--- src/rtl/one_bit_full_sub_if.sv ---
// Signal bundle for the one-bit full subtractor: combinational cell inputs and outputs
// plus the bit-serial word path.
interface one_bit_full_sub_if;
    logic A;
    logic B;
    logic BorrowIn;
    logic in_valid;
    logic sow;
    logic Diff;
    logic BorrowOut;
    logic ser_diff;
    logic ser_valid;
    logic eow;
    logic word_borrow;

    modport master (
        output A, B, BorrowIn, in_valid, sow,
        input  Diff, BorrowOut, ser_diff, ser_valid, eow, word_borrow
    );

    modport slave (
        input  A, B, BorrowIn, in_valid, sow,
        output Diff, BorrowOut, ser_diff, ser_valid, eow, word_borrow
    );
endinterface

--- src/rtl/one_bit_full_sub.sv ---
// One-bit full subtractor (A - B - BorrowIn) with a zero-latency combinational cell
// and a registered bit-serial path that chains the borrow LSB-first across WORD_LEN bits.
module one_bit_full_sub #(
    parameter int unsigned WORD_LEN = 8
) (
    input  logic             clk,
    input  logic             rst,
    one_bit_full_sub_if.slave bus
);

    localparam int unsigned CNT_W = $clog2(WORD_LEN) + 1;

    // Returns {borrow, diff} for a - b - bin.
    function automatic logic [1:0] full_sub(input logic a, input logic b, input logic bin);
        logic d;
        logic bo;
        d  = a ^ b ^ bin;
        bo = (~a & b) | (~a & bin) | (b & bin);
        return {bo, d};
    endfunction

    logic [1:0] cell_c;

    assign cell_c        = full_sub(bus.A, bus.B, bus.BorrowIn);
    assign bus.Diff      = cell_c[0];
    assign bus.BorrowOut = cell_c[1];

    logic             ser_diff_q,    ser_diff_d;
    logic             ser_valid_q,   ser_valid_d;
    logic             eow_q,         eow_d;
    logic             word_borrow_q, word_borrow_d;
    logic             borrow_q,      borrow_d;
    logic [CNT_W-1:0] bit_cnt_q,     bit_cnt_d;

    logic             eb_c;
    logic [1:0]       ser_c;
    logic [CNT_W-1:0] cnt_next_c;

    // Next-state for the serial path; a sow bit restarts the word from BorrowIn.
    always_comb begin
        ser_diff_d    = ser_diff_q;
        ser_valid_d   = 1'b0;
        eow_d         = 1'b0;
        word_borrow_d = word_borrow_q;
        borrow_d      = borrow_q;
        bit_cnt_d     = bit_cnt_q;

        eb_c       = bus.sow ? bus.BorrowIn : borrow_q;
        ser_c      = full_sub(bus.A, bus.B, eb_c);
        cnt_next_c = bus.sow ? CNT_W'(1) : CNT_W'(bit_cnt_q + CNT_W'(1));

        if (bus.in_valid) begin
            ser_diff_d  = ser_c[0];
            ser_valid_d = 1'b1;
            borrow_d    = ser_c[1];
            bit_cnt_d   = cnt_next_c;
            if (cnt_next_c == CNT_W'(WORD_LEN)) begin
                eow_d         = 1'b1;
                word_borrow_d = ser_c[1];
                bit_cnt_d     = '0;
            end
        end
    end

    always_ff @(posedge clk or posedge rst) begin
        if (rst) begin
            ser_diff_q    <= 1'b0;
            ser_valid_q   <= 1'b0;
            eow_q         <= 1'b0;
            word_borrow_q <= 1'b0;
            borrow_q      <= 1'b0;
            bit_cnt_q     <= '0;
        end else begin
            ser_diff_q    <= ser_diff_d;
            ser_valid_q   <= ser_valid_d;
            eow_q         <= eow_d;
            word_borrow_q <= word_borrow_d;
            borrow_q      <= borrow_d;
            bit_cnt_q     <= bit_cnt_d;
        end
    end

    assign bus.ser_diff    = ser_diff_q;
    assign bus.ser_valid   = ser_valid_q;
    assign bus.eow         = eow_q;
    assign bus.word_borrow = word_borrow_q;

endmodule

--- src/flat_wrapper.sv ---
// flat-port wrapper written by rule: the top's interface ports become plain ports
module one_bit_full_sub_flat 
#(
    parameter int unsigned WORD_LEN = 8
)
  (clk, rst, bus_A, bus_B, bus_BorrowIn, bus_in_valid, bus_sow, bus_Diff, bus_BorrowOut, bus_ser_diff, bus_ser_valid, bus_eow, bus_word_borrow);
  one_bit_full_sub_if bus_i ();
  input  logic clk;
  input  logic rst;
  input wire logic [$bits(bus_i.A)-1:0] bus_A;
  input wire logic [$bits(bus_i.B)-1:0] bus_B;
  input wire logic [$bits(bus_i.BorrowIn)-1:0] bus_BorrowIn;
  input wire logic [$bits(bus_i.in_valid)-1:0] bus_in_valid;
  input wire logic [$bits(bus_i.sow)-1:0] bus_sow;
  output wire logic [$bits(bus_i.Diff)-1:0] bus_Diff;
  output wire logic [$bits(bus_i.BorrowOut)-1:0] bus_BorrowOut;
  output wire logic [$bits(bus_i.ser_diff)-1:0] bus_ser_diff;
  output wire logic [$bits(bus_i.ser_valid)-1:0] bus_ser_valid;
  output wire logic [$bits(bus_i.eow)-1:0] bus_eow;
  output wire logic [$bits(bus_i.word_borrow)-1:0] bus_word_borrow;
  assign bus_i.A = bus_A;
  assign bus_i.B = bus_B;
  assign bus_i.BorrowIn = bus_BorrowIn;
  assign bus_i.in_valid = bus_in_valid;
  assign bus_i.sow = bus_sow;
  assign bus_Diff = bus_i.Diff;
  assign bus_BorrowOut = bus_i.BorrowOut;
  assign bus_ser_diff = bus_i.ser_diff;
  assign bus_ser_valid = bus_i.ser_valid;
  assign bus_eow = bus_i.eow;
  assign bus_word_borrow = bus_i.word_borrow;
  one_bit_full_sub #(.WORD_LEN(WORD_LEN)) u_core (.clk(clk), .rst(rst), .bus(bus_i));
endmodule
--- config.mk ---
export PLATFORM = ihp-sg13g2
export DESIGN_NAME = one_bit_full_sub_flat
export DESIGN_NICKNAME = d
export VERILOG_FILES = /design/src/rtl/one_bit_full_sub_if.sv /design/src/rtl/one_bit_full_sub.sv /design/src/flat_wrapper.sv
export SDC_FILE = /design/constraint.sdc
export NUM_CORES = 1
export LEC_CHECK = 0
export BUFFER_PORTS_ARGS = -buffer_cell sg13g2_buf_2
export CAP_MARGIN = 0
export CORE_AREA = 20 20 83 86
export DETAILED_ROUTE_END_ITERATION = 10
export DIE_AREA = 0 0 103 106
export MAX_ROUTING_LAYER = Metal4
export PLACE_DENSITY = 0.38
export SETUP_SLACK_MARGIN = 0.15
export SLEW_MARGIN = 20
export SYNTH_ARGS = -nofsm -noshare
export SYNTH_HDL_FRONTEND = slang
export SYNTH_SLANG_ARGS = --single-unit
--- constraint.sdc ---
create_clock -name clk -period 1.7 [get_ports clk]
set_clock_uncertainty 0.15 [all_clocks]
set_input_delay 0.34 -clock clk [delete_from_list [all_inputs] [get_ports clk]]
set_output_delay 0.34 -clock clk [all_outputs]
set_load 0.05 [all_outputs]
==> impl_metrics.tcl, run 1 <==
set metrics [dict create \
    grt_pass1_wl_mm 2.145 \
    row_count 16 \
    vdd_drop_max_uv 1900 \
    max_stage_delay_ns 0.16 \
    pin_count 13 \
    final_cell_mix "buf_2 (15), dfrbpq_1 (9), nor2_1 (5)" \
    path_class "in -> out" \
    antenna_found_initial 0 \
    p_total_uw 500.5 \
    cp_top_family "buffers and inverters" \
    drtIter0Drc 3 \
    required_ns 1.21 \
    die_y_um 106 \
    drive_above_1_share 0.3115 \
    overflow 0 \
    endpoint_kind "output port" \
    setup_slack_ns 0.3903 \
    outcome "completed" \
    crit_fanout 5 \
    setup_violations 0 \
    p_per_area_nw_per_um2 534.6 \
    synth_warnings 1 \
    well_tap_count 0 \
    drv_fanout 0 \
    clk_latency_ns 0.16 \
    cts-resized-gates 0 \
    synth_area_leader_cell "dfrbpq_1" \
    p_leak_uw 0.1792 \
    synth_seq_cells 9 \
    insertedDiodeCount 0 \
    synth_top_area_frac 0.5341 \
    synth-seq-area-share 0.5341 \
    dp_hpwl_mm 1.065 \
    drt-total-wl_mm 1.338 \
    io_buffers 12 \
    cts_tree "done" \
    finalSetupTns_ns 0 \
    syn-cell-area_sq_um 825.6 \
    path_buf_inv 2 \
    wl_per_cell_um 21.93 \
    synth.avg_cell_area_sq_um 18.76 \
    synthTopCellsByArea "dfrbpq_1 (53%), buf_16 (5.5%), xnor2_1 (5.3%), a21oi_1 (4.4%), mux2_1 (4.4%)" \
    yosys.cell_types.count 18 \
    period_needed_ns 1.310 \
    netlist_instances 44 \
    clock.fmax_mhz 763.5 \
    crit_chain "buf_2, xnor2_1, xnor2_1, buf_2" \
    cpMaxStageDelayCell "buf_2" \
    multiInputGateArea_sq_um 315.7 \
    arrival_ns 0.82 \
    final_common_cell "buf_2" \
    area_delta_synth_final_pct 13.41 \
    final_net_count 69 \
    viasPerCell 5.098 \
    slew_headroom 0.9083 \
    finalHoldViolCount 0 \
    ant_nets 0 \
    dieArea_sq_um 10920 \
    grtUsageTotal 0.02802 \
    ctsHoldBuffers 0 \
    rsz0062_at_grt "false" \
    synth_nets 51 \
    grt_max_degree 9 \
    drv_slew 0 \
    clock_sinks 9 \
    die_x_um 103 \
    gp_congestion 0.6080 \
    core_sq_um 3774 \
    min_path_type "in -> reg" \
    cap_viol_max_count 0 \
    htreeDepth 1 \
    drc 0 \
    cts_root_buf "buf_2" \
    cts_setup_buffers 0 \
    grt_pass1_vias 341 \
    firstDrtPassIters 2 \
    clk_pin_slew_ns 0.05 \
    nFillCells 271 \
    cts_buffers 3 \
    seq_area_sq_um 440.9 \
    start_util 0.2188 \
    cts_buffer_depth 2 \
    worst_pin_slew_ns 0.2299 \
    period_share 0.7704 \
    pre_cts_ws_ns 0.3837 \
    vias 311 \
    start_kind "input pin" \
]
[layer usage]
| layer | share of wire | global-route usage | up-vias | wire, um |
|---|---|---|---|---|
| Metal4 | 0 | 0 | 0 | 0 |
| Metal2 | 0.56 | 0.04368 | 128 | 745 |
| Metal3 | 0.44 | 0.03687 | 0 | 592 |
| Metal1 | - | - | 183 | - |
| Metal5 | 0 | - | - | 0 |
[flip-flops by register name, indices dropped and copies added (netlist names)]
signal and cells:
u_core.bit_cnt_q 4, u_core.borrow_q 1, u_core.bus.eow 1, u_core.bus.ser_diff 1, u_core.bus.ser_valid 1, u_core.bus.word_borrow 1
[worst paths after layout]
| path | startpoint | endpoint | slack [ns] | depth (start not counted) |
|---|---|---|---|---|
| hold / removal | bus_in_valid | u_core.bus.ser_valid$_DFF_PP0_ | 0.14 | 1 |
| setup reg to reg | u_core.bit_cnt_q[0]$_DFFE_PP0P_ | u_core.bus.word_borrow$_DFFE_PP0P_ | 0.68 | 4 |
| hold reg to reg | u_core.bit_cnt_q[3]$_DFFE_PP0P_ | u_core.bit_cnt_q[3]$_DFFE_PP0P_ | 0.14 | 2 |
| setup / recovery | bus_B | bus_Diff | 0.39 | 4 |
| min in group asynchronous | rst | u_core.bus.ser_diff$_DFFE_PP0P_ | 0.23 | 2 |
| max in group asynchronous | rst | u_core.bus.word_borrow$_DFFE_PP0P_ | 0.86 | 3 |
[power by group]
group | internal (uW) | switching (uW)
clock | 36.9 | 48.0
combinational | 35.2 | 55.5
sequential | 315 | 10.0
[final cells by class]
type | instances | share of cell area
inverters | 4 | 0.02519
clock inverters | 1 | 0.005814
clock buffers | 3 | 0.02907
multi-input cells | 30 | 0.3372
repair buffers | 14 | 0.1318
flip-flops and latches | 9 | 0.4709
[logic make-up after synthesis]
kind of cell	after synthesis	synth area share
compound gates	9	0.1033
simple gates	15	0.1582
buf+inv	5	0.08352
mux	3	0.06813
flops	9	0.5341
xor+xnor	3	0.05275
[worst register-to-register path: cells and delay by family (launching register included)]
kind	cells	stage delay, ns
DFF	1	0.22
muxes	1	0.18
and+or+nand+nor	3	0.35
[synth_stat cells]
cell type / n
and2_1: 1
inv_2: 1
nand3_1: 1
and2_2: 1
mux2_1: 2
nor3_2: 1
a21oi_1: 4
xnor2_1: 3
nand2b_1: 2
nand2_1: 3
inv_1: 3
mux2_2: 1
nor2_1: 5
nor2b_1: 1
o21ai_1: 4
dfrbpq_1: 9
a21o_1: 1
buf_16: 1
[through the flow]
stage          hold slack [ns]    util  std cells  area (sq um)
5_1_grt                 0.1208  0.2481         61         936.2
4_1_cts                 0.1292  0.2481         61         936.2
6_report                0.1350  0.2481         61         936.2
3_3_place_gp            0.1256  0.2394         57         903.6
2_1_floorplan           0.1027       -         44         825.6
3_5_place_dp            0.1219  0.2394         57         903.6
Power figures use the tool's default switching activity.
==> run 2, diff against run 1 <==
Clock period 1.7 ns to 1.24 ns, I/O delays scaled along.
==> run 2 against run 1 <==
Die area unchanged; cell count increased by 4.9%; register-to-register slack worse by 0.46 ns; total power grew 40%; non-clock buffer count rose by 3; routed wire length grew 7.6%; setup slack got worse by 0.23 ns; flip-flop and latch count unchanged; core utilization up 2.4 points; sequential power rose by 37%; final area rose by 9.5%; critical path type unchanged; critical endpoint unchanged; largest cell class unchanged; largest power group unchanged.
==> impl_metrics.tcl, run 2 (synthesis gave the netlist of run 1 again) <==
set metrics [dict create \
    viasPerCell 5.172 \
    core_sq_um 3774 \
    outcome "completed" \
    die_x_um 103 \
    ctsHoldBuffers 0 \
    gp_congestion 0.6072 \
    largest_register_ffs 4 \
    grtUsageTotal 0.02829 \
    p_total_uw 702.6 \
    firstDrtPassIters 4 \
    finalHoldViolCount 0 \
    vias 331 \
    min_path_type "in -> reg" \
    worst_pin_slew_ns 0.1389 \
    grt_max_degree 9 \
    period_share 0.8743 \
    cp_common_cell "xnor2_1" \
    p_per_area_nw_per_um2 685.3 \
    crit_fanout 3 \
    cts_buffer_depth 2 \
    path_class "in -> out" \
    final_cell_mix "buf_2 (13), dfrbpq_1 (9), nor2_1 (5)" \
    antenna_found_initial 0 \
    cts_tree "done" \
    grt_pass1_vias 377 \
    start_kind "input pin" \
    io_buffers 12 \
    rsz0062_at_grt "true" \
    start_util 0.2188 \
    insertedDiodeCount 0 \
    cts_root_buf "buf_2" \
    area_delta_synth_final_pct 24.18 \
    drtIter0Drc 17 \
    cap_viol_max_count 0 \
    wl_per_cell_um 22.50 \
    dieArea_sq_um 10920 \
    drv_fanout 0 \
    htreeDepth 1 \
    clk_latency_ns 0.16 \
    die_y_um 106 \
    dpl_cell_area_sq_um 905.4 \
    cts_buffers 3 \
    slew_headroom 0.9446 \
    required_ns 0.84 \
    cpMaxStageDelayCell "xnor2_1" \
    vdd_drop_max_uv 2419 \
    setup_violations 0 \
    drive_above_1_share 0.3125 \
    finalSetupTns_ns 0 \
    final_net_count 72 \
    drv_slew 0 \
    drt-total-wl_mm 1.440 \
    pin_count 13 \
    ant_nets 0 \
    drc 0 \
    grt_pass1_wl_mm 2.232 \
    p_leak_uw 0.1763 \
    final_area_sq_um 1025 \
    final_common_cell "buf_2" \
    dp_hpwl_mm 1.078 \
    clk_pin_slew_ns 0.05 \
    crit_chain "buf_16, xnor2_1, xnor2_1, buf_8" \
    clock_sinks 9 \
    well_tap_count 0 \
    endpoint_kind "output port" \
    row_count 16 \
    max_stage_delay_ns 0.15 \
    overflow 0 \
    clock.fmax_mhz 922.4 \
    period_needed_ns 1.084 \
    arrival_ns 0.69 \
    regMostFlops "u_core.bit_cnt_q" \
]
run 2: through the flow:
| step | hold WS, ns | instances | util | setup WS, ns |
|---|---|---|---|---|
| floorplan | 0.1027 | 44 | - | 0.1152 |
| global placement | 0.1147 | 57 | 0.2399 | 0.1172 |
| detailed placement | 0.1186 | 57 | 0.2399 | 0.1045 |
| CTS | 0.06421 | 62 | 0.2582 | 0.1542 |
| global route | 0.06102 | 64 | 0.2716 | 0.1090 |
| finish | 0.06957 | 64 | 0.2716 | 0.1559 |
run 2: worst max-delay path: cells and delay by family:
family	cells	cell delay, ns
XOR/XNOR	2	0.25
buffers and inverters	2	0.19
run 2: area by class of cell:
class / count / area [sq um]
inverter: 4 / 23.59
fill: 267 / 2749
timing repair buffer: 17 / 212.3
clock buffer: 3 / 27.22
multi-input combinational: 30 / 315.7
sequential: 9 / 440.9
clock inverter: 1 / 5.443
run 2: final timing paths:
path | from | end | slack, ns | cells after the start
worst max-delay path | bus_A | bus_Diff | 0.16 | 4
min in group asynchronous | rst | u_core.bus.ser_diff$_DFFE_PP0P_ | 0.15 | 2
worst min-delay path | bus_in_valid | u_core.bus.ser_valid$_DFF_PP0_ | 0.07 | 1
worst max register to register | u_core.bit_cnt_q[0]$_DFFE_PP0P_ | u_core.bus.word_borrow$_DFFE_PP0P_ | 0.22 | 4
max in group asynchronous | rst | u_core.bus.eow$_DFF_PP0_ | 0.59 | 3
worst min register to register | u_core.bit_cnt_q[3]$_DFFE_PP0P_ | u_core.bit_cnt_q[3]$_DFFE_PP0P_ | 0.14 | 2
run 2: what timing repair did:
action | in CTS | in global routing
pin swaps | 2 | 3
setup endpoints to repair | 1 | 2
setup buffers | 1 | 2
gates resized for setup | 3 | 2
run 2: routing by layer:
layer	wire [um]	global-route usage	vias to the layer above
Metal1	-	-	191
Metal2	808	0.04598	138
Metal3	627	0.03588	2
Metal4	5	0	0
Metal5	0	-	-
run 2: power breakdown:
part / internal, uW / switching, uW
combinational: 64.1 / 79.4
clock: 50.5 / 63.0
sequential: 432 / 13.7
==> run 3, diff against run 2 <==
Settings changed: TNS_END_PERCENT set to 10.
Clock period 1.24 ns to 1.4 ns, I/O delays scaled along.
==> run 3 against run 2 <==
Critical path depth did not move; die area did not move; register-to-register slack improved by 0.17 ns; core utilization fell by 2.4 points; count of clock-buffer cells in the layout did not move; largest cell class unchanged; largest power group unchanged.
==> impl_metrics.tcl, run 3 (synthesis gave the netlist of run 1 again) <==
set metrics [dict create \
    outcome "completed" \
    path_class "in -> out" \
    arrival_ns 0.76 \
    grtUsageTotal 0.02734 \
    io_buffers 12 \
    drt-total-wl_mm 1.354 \
    crit_chain "buf_2, xnor2_1, xnor2_1, buf_2" \
    pin_count 13 \
    p_per_area_nw_per_um2 646.0 \
    rr_worst_depth 4 \
    reg2reg_to "u_core.bus.word_borrow$_DFFE_PP0P_" \
    start_util 0.2188 \
    cpMaxStageDelayCell "buf_2" \
    drv_fanout 0 \
    ff2ff_setup_slack_ns 0.39 \
    overflow 0 \
    rsz0062_at_grt "false" \
    clock_sinks 9 \
    reg2reg_from "u_core.bit_cnt_q[0]$_DFFE_PP0P_" \
    top_usage_layer "Metal2" \
    well_tap_count 0 \
    insertedDiodeCount 0 \
    pre_cts_ws_ns 0.2019 \
    crit_fanout 5 \
    grtUsagemetal3 0.03687 \
    cts-resized-gates 0 \
    use_metal4 0 \
    viasPerCell 5.098 \
    crit_start "bus_B" \
    min_path_type "in -> reg" \
    cts_tree "done" \
    start_kind "input pin" \
    period_needed_ns 1.193 \
    clock.fmax_mhz 838.3 \
    firstDrtPassIters 2 \
    largest_register_ffs 4 \
    area_delta_synth_final_pct 13.41 \
    final_area_sq_um 936.2 \
    grt_max_degree 9 \
    nFillCells 272 \
    die_x_um 103 \
    cts_root_buf "buf_2" \
    ant_nets 0 \
    grt_pass1_wl_mm 2.109 \
    htreeDepth 1 \
    cap_viol_max_count 0 \
    grt_pass1_vias 332 \
    dpl_cell_area_sq_um 903.6 \
    gp_congestion 0.6080 \
    slew_headroom 0.9051 \
    drive_above_1_share 0.3115 \
    final_common_cell "buf_2" \
    drv_slew 0 \
    period_share 0.8521 \
    max_stage_delay_ns 0.16 \
    clk_latency_ns 0.16 \
    vdd_drop_max_uv 1633 \
    ctsHoldBuffers 0 \
    antenna_found_initial 0 \
    clk_pin_slew_ns 0.05 \
    cts_buffer_depth 2 \
    worst_pin_slew_ns 0.2380 \
    endpoint_kind "output port" \
    drc 0 \
    cts_setup_buffers 0 \
    die_y_um 106 \
    finalSetupTns_ns 0 \
    dp_hpwl_mm 1.068 \
    core_sq_um 3774 \
    wl_per_cell_um 22.20 \
    setup_slack_ns 0.2070 \
    setup_violations 0 \
    row_count 16 \
    finalHoldViolCount 0 \
    critPathCapture "bus_Diff" \
    required_ns 0.97 \
    cts_buffers 3 \
    p_leak_uw 0.1792 \
    vias 311 \
    grtUsagemetal2 0.04138 \
    drtIter0Drc 7 \
    fin_util 0.2481 \
    final_net_count 69 \
    regMostFlops "u_core.bit_cnt_q" \
    final_cell_mix "buf_2 (15), dfrbpq_1 (9), nor2_1 (5)" \
    dieArea_sq_um 10920 \
]
-- run 3: critical path, delay by kind of cell --
kind | cells | cell delay, ns
xor+xnor | 2 | 0.25
buf+inv | 2 | 0.24
-- run 3: power breakdown --
group          total [uW]  switching (uW)  internal, uW
Clock                 101            55.8          44.7
Sequential            394            12.0           382
Combinational         110            66.9          42.8
-- run 3: through the flow --
| stage | instances | hold slack [ns] | power (uW) |
|---|---|---|---|
| after floorplan | 44 | 0.1027 | 481.2 |
| after global placement | 57 | 0.1243 | 512.0 |
| after detailed placement | 57 | 0.1233 | 511.8 |
| after CTS | 61 | 0.07749 | 614.6 |
| after global routing | 61 | 0.07242 | 633.6 |
| final | 61 | 0.08311 | 604.8 |
-- run 3: metal layers --
| layer | up-vias | wire, um |
|---|---|---|
| Metal1 | 184 | - |
| Metal2 | 127 | 741 |
| Metal3 | 0 | 612 |
| Metal4 | 0 | 0 |
| Metal5 | - | 0 |
-- run 3: worst min-delay path by stage --
stage,start,to,depth (start not counted)
6_report,bus_in_valid,u_core.bus.ser_valid$_DFF_PP0_,1
5_1_grt,bus_in_valid,u_core.bus.ser_valid$_DFF_PP0_,1
4_1_cts,bus_in_valid,u_core.bus.ser_valid$_DFF_PP0_,1
3_5_place_dp,u_core.bit_cnt_q[3]$_DFFE_PP0P_,u_core.bit_cnt_q[3]$_DFFE_PP0P_,2
3_3_place_gp,u_core.bit_cnt_q[3]$_DFFE_PP0P_,u_core.bus.eow$_DFF_PP0_,1
2_1_floorplan,u_core.bit_cnt_q[3]$_DFFE_PP0P_,u_core.bus.eow$_DFF_PP0_,1
-- run 3: final cells by class --
type | count | area (sq um) | area share
repair buffers | 14 | 123.4 | 0.1318
clock buffers | 3 | 27.22 | 0.02907
inverters | 4 | 23.59 | 0.02519
flip-flops and latches | 9 | 440.9 | 0.4709
clock inverters | 1 | 5.443 | 0.005814
multi-input cells | 30 | 315.7 | 0.3372
